`src/rtl/ula_pkg.sv`:
```
// ula_pkg: shared constants for the ULA and its two-requester arbiter.
//   SEL_W/OP_W/RES_W  opcode, operand and result widths
//   OP_*              ULA opcodes (OP_SOMA=0000 .. OP_IGUAL=1111)
//   state_t           arbiter FSM encoding
package ula_pkg;

    localparam int unsigned SEL_W = 4;
    localparam int unsigned OP_W  = 2;
    localparam int unsigned RES_W = 3;
    localparam int unsigned CNT_W = 4;

    localparam logic [SEL_W-1:0] OP_SOMA    = 4'b0000;
    localparam logic [SEL_W-1:0] OP_SUB     = 4'b0001;
    localparam logic [SEL_W-1:0] OP_OU      = 4'b0010;
    localparam logic [SEL_W-1:0] OP_E       = 4'b0011;
    localparam logic [SEL_W-1:0] OP_SHL     = 4'b0100;
    localparam logic [SEL_W-1:0] OP_SHR     = 4'b0101;
    localparam logic [SEL_W-1:0] OP_XOU     = 4'b0110;
    localparam logic [SEL_W-1:0] OP_NAO     = 4'b0111;
    localparam logic [SEL_W-1:0] OP_PASSA_A = 4'b1000;
    localparam logic [SEL_W-1:0] OP_PASSA_B = 4'b1001;
    localparam logic [SEL_W-1:0] OP_INC     = 4'b1010;
    localparam logic [SEL_W-1:0] OP_DEC     = 4'b1011;
    localparam logic [SEL_W-1:0] OP_ZERO    = 4'b1100;
    localparam logic [SEL_W-1:0] OP_CONCAT  = 4'b1101;
    localparam logic [SEL_W-1:0] OP_MAIOR   = 4'b1110;
    localparam logic [SEL_W-1:0] OP_IGUAL   = 4'b1111;

    typedef enum logic [1:0] {
        IDLE = 2'b00,
        EXEC = 2'b01,
        RESP = 2'b10
    } state_t;

endpackage

```
`src/rtl/ula.sv`:
```
// ula: combinational 2-bit ULA with 3-bit result.
//   Sel   opcode (see ula_pkg OP_*)
//   A     operand A
//   B     operand B; only B[0] participates except for OP_MAIOR/OP_IGUAL
//   Saida result, zero-extended to RES_W
module ula
    import ula_pkg::*;
(
    input  logic [SEL_W-1:0] Sel,
    input  logic [OP_W-1:0]  A,
    input  logic [OP_W-1:0]  B,
    output logic [RES_W-1:0] Saida
);

    logic [RES_W-1:0] a3;
    logic [RES_W-1:0] b0;

    assign a3 = {1'b0, A};
    assign b0 = {2'b00, B[0]};

    always_comb begin
        Saida = '0;
        case (Sel)
            OP_SOMA:    Saida = a3 + b0;
            OP_SUB:     Saida = a3 - b0;
            OP_OU:      Saida = a3 | b0;
            OP_E:       Saida = a3 & b0;
            OP_SHL:     Saida = {A, 1'b0};
            OP_SHR:     Saida = {2'b00, A[1]};
            OP_XOU:     Saida = a3 ^ b0;
            OP_NAO:     Saida = {1'b0, ~A};
            OP_PASSA_A: Saida = a3;
            OP_PASSA_B: Saida = b0;
            OP_INC:     Saida = a3 + 3'd1;
            OP_DEC:     Saida = a3 - 3'd1;
            OP_ZERO:    Saida = '0;
            OP_CONCAT:  Saida = {B[0], A};
            OP_MAIOR:   Saida = {2'b00, A > B};
            OP_IGUAL:   Saida = {2'b00, A == B};
            default:    Saida = '0;
        endcase
    end

endmodule

```
`src/rtl/ula_arbitro.sv`:
```
// ula_arbitro: round-robin arbiter sharing one ULA between two requesters.
//   clk, rst_n              clock, asynchronous active-low reset
//   req_valid/req_ready[i]  per-requester handshake (ready is combinational)
//   req_sel/req_a/req_b[i]  per-requester opcode and operands
//   rsp_valid/rsp_ready     result handshake
//   rsp_data, rsp_id        captured ULA result and owning requester
//   busy                    high whenever not IDLE
//   op_count                completed responses, wraps silently
// Operands are held in registers for EXEC_CYCLES cycles before the result is
// captured, so the ULA never sees requester inputs while an op is in flight.
module ula_arbitro
    import ula_pkg::*;
#(
    parameter int unsigned EXEC_CYCLES = 1
) (
    input  logic                       clk,
    input  logic                       rst_n,
    input  logic [1:0]                 req_valid,
    output logic [1:0]                 req_ready,
    input  logic [1:0][SEL_W-1:0]      req_sel,
    input  logic [1:0][OP_W-1:0]       req_a,
    input  logic [1:0][OP_W-1:0]       req_b,
    output logic                       rsp_valid,
    input  logic                       rsp_ready,
    output logic [RES_W-1:0]           rsp_data,
    output logic                       rsp_id,
    output logic                       busy,
    output logic [7:0]                 op_count
);

    localparam logic [CNT_W-1:0] CNT_LOAD = CNT_W'(EXEC_CYCLES - 1);

    state_t             state_q, state_d;
    logic [SEL_W-1:0]   sel_q;
    logic [OP_W-1:0]    a_q, b_q;
    logic               id_q;
    logic [CNT_W-1:0]   cnt_q;
    logic               last_q;
    logic [RES_W-1:0]   rsp_data_q;
    logic               rsp_id_q;
    logic [7:0]         op_count_q;

    logic               grant_id;
    logic               handshake;
    logic [RES_W-1:0]   saida;

    // On a tie the requester not served last wins; otherwise the lone one.
    assign grant_id  = (req_valid == 2'b11) ? ~last_q : req_valid[1];
    assign handshake = |(req_valid & req_ready);

    always_comb begin
        state_d   = state_q;
        req_ready = '0;
        case (state_q)
            IDLE: begin
                if (req_valid != 2'b00) begin
                    req_ready[grant_id] = 1'b1;
                    state_d             = EXEC;
                end
            end
            EXEC: begin
                if (cnt_q == '0) begin
                    state_d = RESP;
                end
            end
            RESP: begin
                if (rsp_ready) begin
                    state_d = IDLE;
                end
            end
            default: state_d = IDLE;
        endcase
    end

    always_ff @(posedge clk or negedge rst_n) begin
        if (!rst_n) begin
            state_q    <= IDLE;
            sel_q      <= '0;
            a_q        <= '0;
            b_q        <= '0;
            id_q       <= 1'b0;
            cnt_q      <= '0;
            last_q     <= 1'b1;
            rsp_data_q <= '0;
            rsp_id_q   <= 1'b0;
            op_count_q <= '0;
        end else begin
            state_q <= state_d;
            case (state_q)
                IDLE: begin
                    if (handshake) begin
                        sel_q <= req_sel[grant_id];
                        a_q   <= req_a[grant_id];
                        b_q   <= req_b[grant_id];
                        id_q  <= grant_id;
                        cnt_q <= CNT_LOAD;
                    end
                end
                EXEC: begin
                    if (cnt_q == '0) begin
                        rsp_data_q <= saida;
                        rsp_id_q   <= id_q;
                    end else begin
                        cnt_q <= cnt_q - CNT_W'(1);
                    end
                end
                RESP: begin
                    if (rsp_ready) begin
                        last_q     <= rsp_id_q;
                        op_count_q <= op_count_q + 8'd1;
                    end
                end
                default: ;
            endcase
        end
    end

    ula u_ula (
        .Sel   (sel_q),
        .A     (a_q),
        .B     (b_q),
        .Saida (saida)
    );

    assign rsp_valid = (state_q == RESP);
    assign rsp_data  = rsp_data_q;
    assign rsp_id    = rsp_id_q;
    assign busy      = (state_q != IDLE);
    assign op_count  = op_count_q;

endmodule

```
`config.mk`:
```
export PLATFORM = asap7
export DESIGN_NAME = ula_arbitro
export DESIGN_NICKNAME = d
export VERILOG_FILES = /design/src/rtl/ula_pkg.sv /design/src/rtl/ula.sv /design/src/rtl/ula_arbitro.sv
export SDC_FILE = /design/constraint.sdc
export NUM_CORES = 1
export LEC_CHECK = 0
export BUFFER_PORTS_ARGS = -buffer_cell BUFx2_ASAP7_75t_R
export CAP_MARGIN = 5
export CORE_UTILIZATION = 45
export CORNER = TC
export DETAILED_ROUTE_END_ITERATION = 16
export PLACE_DENSITY = 0.68
export SYNTH_ARGS = -nofsm -noshare
export SYNTH_HDL_FRONTEND = slang
export SYNTH_SLANG_ARGS = --single-unit
```
`constraint.sdc`:
```
# times in ps, capacitances in fF
create_clock -name clk -period 400 [get_ports clk]
set_input_delay 60 -clock clk [delete_from_list [all_inputs] [get_ports clk]]
set_output_delay 60 -clock clk [all_outputs]
set_load 1 [all_outputs]
```
==> results of run 1 <==
power groups by stage:
stage	clock, W	sequential [W]	combinational, W
CTS	0.0000405	0.000185	0.000257
global route	0.0000425	0.000188	0.000269
global placement	0	0.000187	0.000256
finish	0.0000399	0.000184	0.000256
detailed placement	0	0.000188	0.000256
floorplan	0	0.000159	0.000241
worst reg2reg max path, stage by stage, from the launching register on:
cell	delay, ps
DFFASRHQNx1	109
INVx1	43
AND3x1	25
OA211x2	31
OR5x1	46
OA22x2	27
logic make-up (layout without fill, tap and decap cells):
group	after synthesis	after routing
xor gates and xnor gates	12	12
DFF	28	28
other	1	28
and+or+nand+nor	59	59
AOI/OAI and AO/OA	35	35
buffers and inverters	39	70
adders and majority gates	1	1
worst max path at each step:
stage | start | to | slack (ps) | cells after the start
global route | state_q[1]$_DFFE_PN0P_ | req_ready[1] | 82 | 3
CTS | state_q[1]$_DFFE_PN0P_ | req_ready[1] | 89 | 3
floorplan | state_q[0]$_DFFE_PN0P_ | op_count[7]$_DFFE_PN0P_ | 139 | 5
global placement | rsp_ready | op_count[7]$_DFFE_PN0P_ | 124 | 6
detailed placement | rsp_ready | op_count[7]$_DFFE_PN0P_ | 121 | 6
finish | state_q[0]$_DFFE_PN0P_ | req_ready[1] | 89 | 3
flip-flops by register name, summed over array words and instances (netlist names):
register	count
rsp_data	3
cnt_q	4
b_q	2
state_q	2
sel_q	4
id_q	1
rsp_id	1
a_q	2
last_q	1
op_count	8
metrics by stage:
stage	utilization, %	hold WS, ps	total power [W]	instance area [sq um]	instances
2_1_floorplan	-	33.3	0.000399	25.8	202
3_3_place_gp	54.7	58.0	0.000443	29.3	283
3_5_place_dp	54.7	60.1	0.000444	29.3	283
4_1_cts	55.5	22.0	0.000482	29.7	287
5_1_grt	55.5	20.0	0.000500	29.7	287
6_report	55.5	15.8	0.000480	29.7	287
layer usage:
layer  up-vias  GRT usage, %  share of wire, %
M5           0          2.58               5.3
M6           0             0                 0
M7           -             0                 0
M2        1006          14.3                36
M3         122          12.6                49
M1         696             -                 -
M4          32          2.14               9.3
placed cells by master, fill, tap and decap left out:
cell type / count
BUFx2: 39
INVx1: 29
DFFASRHQNx1: 28
TIEHIx1: 28
OR3x1: 15
AND3x1: 11
AND2x2: 10
XNOR2x2: 9
AO222x2: 8
AO21x1: 7
NAND2x1: 7
OAI21x1: 5
AND4x1: 5
NOR2x1: 5
OA211x2: 3
OR5x1: 3
OA21x2: 3
AO32x1: 3
OA22x2: 2
XOR2x2: 2
AOI211x1: 1
OR4x1: 1
AO221x1: 1
AOI21x1: 1
XNOR2x1: 1
OR2x2: 1
MAJx2: 1
AOI22x1: 1
AND5x1: 1
BUFx8: 1
BUFx3: 1
cell usage after synthesis (2+ instances only):
| cell type | n |
|---|---|
| XOR2x2 | 2 |
| OA21x2 | 3 |
| OR3x1 | 15 |
| AND2x2 | 10 |
| INVx1 | 29 |
| DFFASRHQNx1 | 28 |
| AO32x1 | 3 |
| AND3x1 | 11 |
| OAI21x1 | 5 |
| NOR2x1 | 5 |
| AO222x2 | 8 |
| XNOR2x2 | 9 |
| NAND2x1 | 7 |
| AND4x1 | 5 |
| OA211x2 | 3 |
| AO21x1 | 7 |
| OA22x2 | 2 |
| BUFx2 | 9 |
| OR5x1 | 3 |
cell type report:
| type | instances | area (sq um) | area share, % |
|---|---|---|---|
| multi-input cells | 107 | 11.9 | 40.1 |
| well taps | 54 | 1.57 | 5.30 |
| inverters | 29 | 1.27 | 4.27 |
| clock buffers | 4 | 0.394 | 1.33 |
| tie cells | 28 | 1.22 | 4.12 |
| repair buffers | 37 | 2.71 | 9.13 |
| flip-flops and latches | 28 | 10.6 | 35.7 |
==> impl_results.md, run 1 <==
* Reg-to-reg setup timing slack at 118 ps
* Worst endpoint required time at 340 ps
* Syn-to-layout area delta at 20.8%
* Final worst slack at 89.5 ps
* Synth Cell Area at 24.6 sq um
* Clk slew on worst S/H paths at 46 ps
* Placer Congestion at 0.526
* Ant. Diodes at 0
* Wirelength, routed at 453 um
* First-pass GRT wire length at 739 um
* Peak supply drop at 2740 uV
* Total clock buffers created by CTS at 3
* Number of global-route vias before repair at 1722
* Cell count after synthesis at 175
* Worst Path Arrival at 251 ps
* CORE AREA at 53.5 sq um
* FILL cells at 333
* M3 Routed Length at 223 um
* Cell taking the most area after synthesis: DFFASRHQNx1
* Seq pwr share at 38.4%
* Setup TNS at 0 ps
* Yosys warning count at 1
* Xor and xnor area share after synthesis at 7.89%
* CP max stage delay at 80 ps
* GRT Util Overall at 6.46%
* Die area at 88.2 sq um
* R2r startpoint: sel_q[1]$_DFFE_PN0P_
* Dpl hpwl at 350 um
* Hold Crit Class: input port to asynchronous set/reset pin
* Vias per std cell at 6.47
* # Post-CTS Setup Buffers at 0
* DRT M2 WL at 163 um
* Worst rel slew slack at 59.1%
* Nets at 255
* Setup violators final at 0
* RSZ-0062 raised after global routing: false
* M4 wire length at 42 um
* Synth top area cells: DFFASRHQNx1, XNOR2x2, AO222x2
* Vias at 1856
* Critical path class: flip-flop to output pin
* Residual DRC count at 0
* Avg Cell Area, Syn at 0.140 sq um
* Hold-fix buffers at CTS at 0
* Root Buffer: BUFx2
* Initial core utilization at 45.9%
* Simple-gate area share of the yosys netlist at 21.8%
* Clk pwr share at 8.3%
* Post-synth top flop: DFFASRHQNx1
* Seq cells post-synth at 28
* Row cnt at 27
* Max-Cap Viols at 0
* CP max-delay cell: DFFASRHQNx1
* Largest family of logic cells by synthesized area: simple AND/OR/NAND/NOR gates
* Worst r2r dst: rsp_data[0]$_DFFE_PN0P_
* Die Y at 9.39 um
* Fmax at 3220 MHz
* Final Critical Period at 311 ps
* Slew Viols, Final at 0
* Largest net degree at the start of global routing at 29
* Number of port buffers at 36
* Hold violation count in the final report at 0
* Top Ports at 37
* PwrDens at 16200 nW/um^2
* CTS tree: done
* Pre-antenna DRT Iters at 4
* Leak at 18.7 nW
* Final Cycle Share at 77.6%
* Wire per inst at 1.58 um
* Area share of the largest cell type after synthesis at 43.2%
* Top delay family on crit path: flip-flops
* Sw frac at 39.6%
* Worst-skew pair later-pin latency at 52 ps
* Slew @ Worst Pin at 131 ps
* Die width at 9.39 um
* Internal power at 0.000290 W
* Sequential fraction of the synthesis area at 43.2%
* Switching power at 0.000190 W
* WP buf/inv at 1
* Critical Path Source Type: flip-flop
* First DRT Iteration DRCs at 31
* Clock Tree Buf Depth at 2
* Ys async rst share at 100%
* DP Worst Slack at 121 ps
* Crit Path Max Fanout at 10
* # resized after CTS at 0
* Share of cells above drive strength 1 at 34.3%
* Gr ovfl total at 0
* Htree depth at 1
* R2R depth at 5
* Post-synthesis adder-cell area fraction at 0.534%
* Synth unique cells at 30
* Final Skew at 5.73 ps
* Post-DRT Antenna Nets at 0
* Crit-path cells: AND2x2 -> OA211x2 -> BUFx2
* CP endpoint kind: output pin
* Status: completed
* Complex-gate fraction of the synthesized area at 18.2%
* TritonCTS Sinks at 28
* Combinational power share at 53.3%
No activity file was read; power rests on OpenSTA's default activity.
==> inputs of run 2 (changes only) <==
--- a/config.mk
+++ b/config.mk
@@ -10,7 +10,7 @@
 export CORE_UTILIZATION = 45
 export CORNER = TC
 export DETAILED_ROUTE_END_ITERATION = 16
-export PLACE_DENSITY = 0.68
+export PLACE_DENSITY = 0.71
 export SYNTH_ARGS = -nofsm -noshare
 export SYNTH_HDL_FRONTEND = slang
 export SYNTH_SLANG_ARGS = --single-unit
==> constraint.sdc (replaced) <==
# times in ps, capacitances in fF
create_clock -name clk -period 255 [get_ports clk]
set_input_delay 38.25 -clock clk [delete_from_list [all_inputs] [get_ports clk]]
set_output_delay 38.25 -clock clk [all_outputs]
set_load 1 [all_outputs]
==> run 2 against run 1 <==
Effect of this change:
- the run now ends with negative setup slack unresolved
- cell count grew 8.7%
- highest routed layer unchanged
- largest cell class unchanged
- first-iteration DRC count grew 58%
- final area grew 7.9%
- critical path type unchanged
- setup slack lost 110 ps
- register-to-register slack lost 120 ps
- utilization grew 4.4 points
- global-route usage grew 0.76 points
- via count grew 4.9%
- sequential power grew 38%
- non-clock buffer count grew 25
- routed wire length grew 12%
- largest power group unchanged
- clock skew shrank 0.57 ps
==> impl_results.md, run 2 (synthesized netlist as in run 1, its figures left out) <==
* Worst rel slew slack at 61.3% (+2.3 points)
* Hold Path Origin: req_sel[6]
* Clk slew on worst S/H paths at 49 ps (+3 ps)
* Vias at 1947 (+4.9%)
* Share of cells above drive strength 1 at 41.5% (+7.1 points)
* Largest net degree at the start of global routing at 29 (unchanged)
* Final Critical Period at 278 ps
* Clock Tree Buf Depth at 2 (unchanged)
* Fin area at 32.0 sq um (+7.9%)
* Failing checks: negative setup slack
* CP endpoint kind: output pin
* Critical Path Source: state_q[0]$_DFFE_PN0P_
* Wirelength, routed at 507 um (+12%)
* Htree depth at 1 (unchanged)
* Max reg flops at 8 (unchanged)
* TritonCTS Sinks at 28 (unchanged)
* Min Hold Slack at 3.77 ps (-12.1 ps)
* Die Y at 9.39 um (unchanged)
* Cell Area, Placed at 30.5 sq um (+4.2%)
* Wire per inst at 1.63 um (+3.0%)
* M4 wire length at 52 um (+24%)
* Total clock buffers created by CTS at 3 (unchanged)
* DRT M2 WL at 193 um (+18%)
* Die area at 88.2 sq um (unchanged)
* Critical Path Source Type: flip-flop
* Hold violation count in the final report at 0 (unchanged)
* Worst endpoint required time at 217 ps (-123 ps)
* Die width at 9.39 um (unchanged)
* Dpl hpwl at 382 um (+9.3%)
* Tot Pwr at 0.000828 W (+72%)
* Worst Setup EP: req_ready[0]
* Max-Cap Viols at 0 (unchanged)
* CTS tree: done
* Syn-to-layout area delta at 30.4%
* Final Skew at 5.16 ps (-0.572 ps)
* Critical path class: flip-flop to output pin
* Leak at 22.2 nW (+19%)
* Worst r2r dst: op_count[6]$_DFFE_PN0P_
* Slew Viols, Final at 0 (unchanged)
* Initial core utilization at 45.9% (unchanged)
* Ant. Diodes at 0 (unchanged)
* Top Ports at 37 (unchanged)
* Nets at 280 (+9.8%)
* CORE AREA at 53.5 sq um (unchanged)
* Gr ovfl total at 0 (unchanged)
* Vias per std cell at 6.24 (-3.5%)
* Row cnt at 27 (unchanged)
* GRT Util Overall at 7.22% (+0.76 points)
* PwrDens at 25800 nW/um^2 (+60%)
* Residual DRC count at 0 (unchanged)
* Reg-to-reg setup timing slack at 0.9 ps (-117 ps)
* R2r startpoint: state_q[1]$_DFFE_PN0P_
* Most common cell after layout, fill and taps aside: BUFx2
* Peak supply drop at 4800 uV (+75%)
* RSZ-0062 raised after global routing: true
* M3 Routed Length at 239 um (+7.2%)
* Final Cycle Share at 109%
* Post-DRT Antenna Nets at 0 (unchanged)
* Worst-skew pair later-pin latency at 52 ps (about the same)
* Final worst slack at -23.5 ps (-113 ps)
* Hold Crit Class: input port to flip-flop
* Number of port buffers at 36 (unchanged)
* Worst Path Arrival at 240 ps (-10 ps)
* R2R depth at 6 (+1)
* Placer Congestion at 0.514 (-2.3%)
* First-pass GRT wire length at 816 um (+10%)
* Commonest non-fill, non-tap cells in the layout: BUFx2, DFFASRHQNx1, TIEHIx1, INVx1, BUFx3
* First DRT Iteration DRCs at 49 (+58%)
* Root Buffer: BUFx2
* Pre-antenna DRT Iters at 3 (-1)
* Setup violators final at 2 (+2)
* Fmax at 3590 MHz
* Slew @ Worst Pin at 124 ps (-7.30 ps)
* Number of global-route vias before repair at 1811 (+5.2%)
* Status: finished with violations
* Crit Path Max Fanout at 5 (-5)
==> run 2: changes by cell type in the layout (fill, tap and decap cells not counted) <==
cell / change
BUFx3: +21
BUFx6f: +3
INVx1: -2
INVx3: +2
AND2x2: -1
AND2x4: +1
BUFx2: +1
BUFx8: -1
INVx2: +1
==> run 2: routing by layer <==
| layer | GRT usage (%) | share of wire, % |
|---|---|---|
| M2 | 17.6 | 38 |
| M7 | 0 | 0 |
| M5 | 2.87 | 4.5 |
| M3 | 13.0 | 47 |
| M4 | 2.10 | 10 |
| M6 | 0 | 0 |
==> run 2: worst min path at each step <==
| stage | end | slack, ps | depth (start not counted) |
|---|---|---|---|
| 2_1_floorplan | last_q$_DFFE_PN1P_ | 12 | 0 |
| 3_3_place_gp | rsp_data[2]$_DFFE_PN0P_ | 60 | 1 |
| 3_5_place_dp | rsp_data[2]$_DFFE_PN0P_ | 60 | 1 |
| 4_1_cts | a_q[1]$_DFFE_PN0P_ | 3 | 2 |
| 5_1_grt | sel_q[2]$_DFFE_PN0P_ | 0.1 | 2 |
| 6_report | sel_q[2]$_DFFE_PN0P_ | 4 | 2 |
==> run 2: area by class of cell <==
class,count,area (sq um)
Tie cell,28,1.22
Sequential cell,28,10.6
Fill cell,296,21.5
Timing Repair Buffer,62,5.06
Clock buffer,3,0.219
Clock inverter,1,0.0729
Inverter,29,1.31
Multi-Input combinational cell,107,12.0
Tap cell,54,1.57
==> run 2: critical path, cell delays in order (launching register included) <==
cell and delay [ps]:
DFFASRHQNx1 71, BUFx3 27, AND2x4 22, INVx3 8
AOI211x1 13, BUFx6f 28, BUFx6f 17
==> run 2: report_power, final <==
group	total [W]	internal, W	switching, W
combinational	0.000520	0.000286	0.000234
clock	0.0000542	0.0000140	0.0000402
sequential	0.000253	0.000204	0.0000496
total	0.000828	0.000504	0.000324
==> run 2: timing repair <==
| item | in CTS | in global routing |
|---|---|---|
| setup buffers | 5 | 2 |
| pin swaps | 2 | 3 |
| hold buffers | 1 | 2 |
| gates cloned | 1 | 0 |
| gates resized for setup | 6 | 3 |
| endpoints found under the hold margin | 27 | 2 |
| endpoints found under the setup margin | 2 | 4 |
==> run 2: per-stage QoR <==
stage	worst slack, ps	utilization [%]	instances	TNS [ps]
floorplan	-5.84	-	202	-5.84
global placement	12.5	57.0	297	0
detailed placement	8.51	57.0	297	0
CTS	-23.7	59.1	308	-41.8
global route	-33.4	59.9	312	-72.4
finish	-23.5	59.9	312	-38.4
==> inputs of run 3 (changes only) <==
--- a/config.mk
+++ b/config.mk
@@ -5,12 +5,12 @@
 export SDC_FILE = /design/constraint.sdc
 export NUM_CORES = 1
 export LEC_CHECK = 0
-export BUFFER_PORTS_ARGS = -buffer_cell BUFx2_ASAP7_75t_R
 export CAP_MARGIN = 5
-export CORE_UTILIZATION = 45
+export CORE_UTILIZATION = 56
 export CORNER = TC
 export DETAILED_ROUTE_END_ITERATION = 16
-export PLACE_DENSITY = 0.71
+export DONT_BUFFER_PORTS = 1
+export PLACE_DENSITY = 0.77
 export SYNTH_ARGS = -nofsm -noshare
 export SYNTH_HDL_FRONTEND = slang
 export SYNTH_SLANG_ARGS = --single-unit
==> run 3 against run 2 <==
Effect of this change:
- the flow now finishes without violations
- first-iteration DRC count increased by 49%
- via count increased by 1.2%
- combinational power decreased by 5.4%
- register-to-register slack improved by 5 ps
- clock power about the same
- critical path type unchanged
- critical endpoint unchanged
- largest power group unchanged
==> impl_results.md, run 3 (synthesized netlist as in run 1, its figures left out) <==
* PwrDens at 26500 nW/um^2 (+2.5%)
* Slew @ Worst Pin at 124 ps (+0.495 ps)
* Fmax at 3930 MHz (+9.4%)
* Dpl hpwl at 364 um (-4.9%)
* Root Buffer: BUFx2
* Number of global-route vias before repair at 1880 (+3.8%)
* Total clock buffers created by CTS at 3 (unchanged)
* Htree depth at 1 (unchanged)
* Die area at 74.4 sq um (-16%)
* FILL cells at 209 (-29%)
* Status: completed
* First-pass GRT wire length at 852 um (+4.4%)
* Vias at 1970 (+1.2%)
* Tot Pwr at 0.000795 W (-4.0%)
* Worst-skew pair later-pin latency at 54 ps (+2 ps)
* Final Cycle Share at 99.8% (-9.4 points)
* Slew Viols, Final at 0 (unchanged)
* Pre-antenna DRT Iters at 4 (+1)
* Initial core utilization at 57.6% (+12 points)
* Crit Path Max Fanout at 5 (unchanged)
* CORE AREA at 42.7 sq um (-20%)
* Residual DRC count at 0 (unchanged)
* DP Worst Slack at 12.5 ps (+3.94 ps)
* RSZ-0062 raised after global routing: true
* Wirelength, routed at 534 um (+5.3%)
* Peak supply drop at 5110 uV (+6.6%)
* Cell Area, Placed at 27.7 sq um (-9.2%)
* Row cnt at 24 (-11%)
* Ant. Diodes at 0 (unchanged)
* Die Y at 8.63 um (-8.1%)
* Worst Path Arrival at 216 ps (-24 ps)
* Nets at 257 (-8.2%)
* Max reg flops at 8 (unchanged)
* Critical path class: flip-flop to output pin
* Worst endpoint required time at 217 ps (about the same)
* Critical Path Source Type: flip-flop
* Max-Cap Viols at 0 (unchanged)
* Top Ports at 37 (unchanged)
* Number of port buffers at 0 (-100%)
* Final worst slack at 0.534 ps (+24.0 ps)
* Gr ovfl total at 0 (unchanged)
* Clock Tree Buf Depth at 2 (unchanged)
* Setup violators final at 0 (-2)
* Die width at 8.63 um (-8.1%)
* Placer Congestion at 0.525 (+2.2%)
* Wire per inst at 1.89 um (+16%)
* TritonCTS Sinks at 28 (unchanged)
* Leak at 19.7 nW (-11%)
* Vias per std cell at 6.96 (+12%)
* Share of cells above drive strength 1 at 34.9% (-6.6 points)
* Hold Crit Class: input port to flip-flop
* Post-DRT Antenna Nets at 0 (unchanged)
* Hold violation count in the final report at 0 (unchanged)
* Commonest non-fill, non-tap cells in the layout: INVx1, DFFASRHQNx1, TIEHIx1, BUFx2, BUFx3
* First DRT Iteration DRCs at 73 (+49%)
* Clk slew on worst S/H paths at 50 ps (about the same)
* Largest net degree at the start of global routing at 29 (unchanged)
* GRT Util Overall at 8.88% (+1.7 points)
* Final Skew at 6.73 ps (+1.58 ps)
* Final Critical Period at 254 ps (-24.0 ps)
* Worst rel slew slack at 61.2% (-0.15 points)
* Syn-to-layout area delta at 22.1%
* Fin area at 30.0 sq um (-6.3%)
* CP endpoint kind: output pin
* CTS tree: done
## run 3: cell types whose count changed in the layout (fill, tap and decap cells not counted), sizes merged
cell,delta
BUF,-25
AOI211,+1
OA211,+1
## run 3: metal layers
layer | GRT usage (%) | wire, um
M3 | 17.5 | 267
M6 | 0 | 0
M7 | 0 | 0
M5 | 3.36 | 20
M4 | 3.48 | 73
M2 | 19.1 | 171
## run 3: final timing paths
kind                                         start                      end  slack (ps)  depth (start not counted)
setup / recovery            state_q[0]$_DFFE_PN0P_             req_ready[0]         0.5                          4
hold / removal                            req_b[1]       b_q[1]$_DFFE_PN0P_           3                          2
setup reg to reg              sel_q[0]$_DFFE_PN0P_  rsp_data[0]$_DFFE_PN0P_           6                          6
hold reg to reg            rsp_data[2]$_DFFE_PN0P_  rsp_data[2]$_DFFE_PN0P_          55                          1
max in group asynchronous                    rst_n       last_q$_DFFE_PN1P_         182                          2
min in group asynchronous                    rst_n  op_count[2]$_DFFE_PN0P_          14                          2
## run 3: worst max-delay path, stage by stage, from the launching register on
cell,delay [ps]
DFFASRHQNx1,69
BUFx3,22
AND2x4,21
INVx2,12
AOI211x1,37
## run 3: area by class of cell
type / instances / area, sq um / share of cell area, %
multi-input combinational: 109 / 12.3 / 40.8
sequential: 28 / 10.6 / 35.4
timing repair buffer: 37 / 2.95 / 9.81
tap: 48 / 1.40 / 4.66
inverter: 29 / 1.28 / 4.27
tie: 28 / 1.22 / 4.08
clock buffer: 3 / 0.219 / 0.729
clock inverter: 1 / 0.0729 / 0.243
## run 3: what timing repair did
| item | CTS | global route |
|---|---|---|
| pin swaps | 2 | 2 |
| gates cloned | 2 | 0 |
| setup buffers | 2 | 0 |
| hold endpoints to repair | 37 | 1 |
| setup endpoints to repair | 2 | 3 |
| resized for setup | 2 | 0 |
| hold buffers | 19 | 1 |
## run 3: power breakdown
group / switching, W / internal, W / total [W]
Sequential: 0.0000446 / 0.000204 / 0.000248
Clock: 0.0000401 / 0.0000140 / 0.0000541
Combinational: 0.000237 / 0.000256 / 0.000492
## run 3: stage by stage
| stage | cells | setup TNS, ps | hold WS [ps] | util (%) |
|---|---|---|---|---|
| 5_1_grt | 283 | -14.0 | 0.746 | 70.3 |
| 6_report | 283 | 0 | 3.13 | 70.3 |
| 4_1_cts | 282 | 0 | 3.22 | 70.2 |
| 3_3_place_gp | 255 | 0 | 16.2 | 65.0 |
| 3_5_place_dp | 255 | 0 | 15.7 | 65.0 |
| 2_1_floorplan | 202 | -5.84 | 11.6 | - |
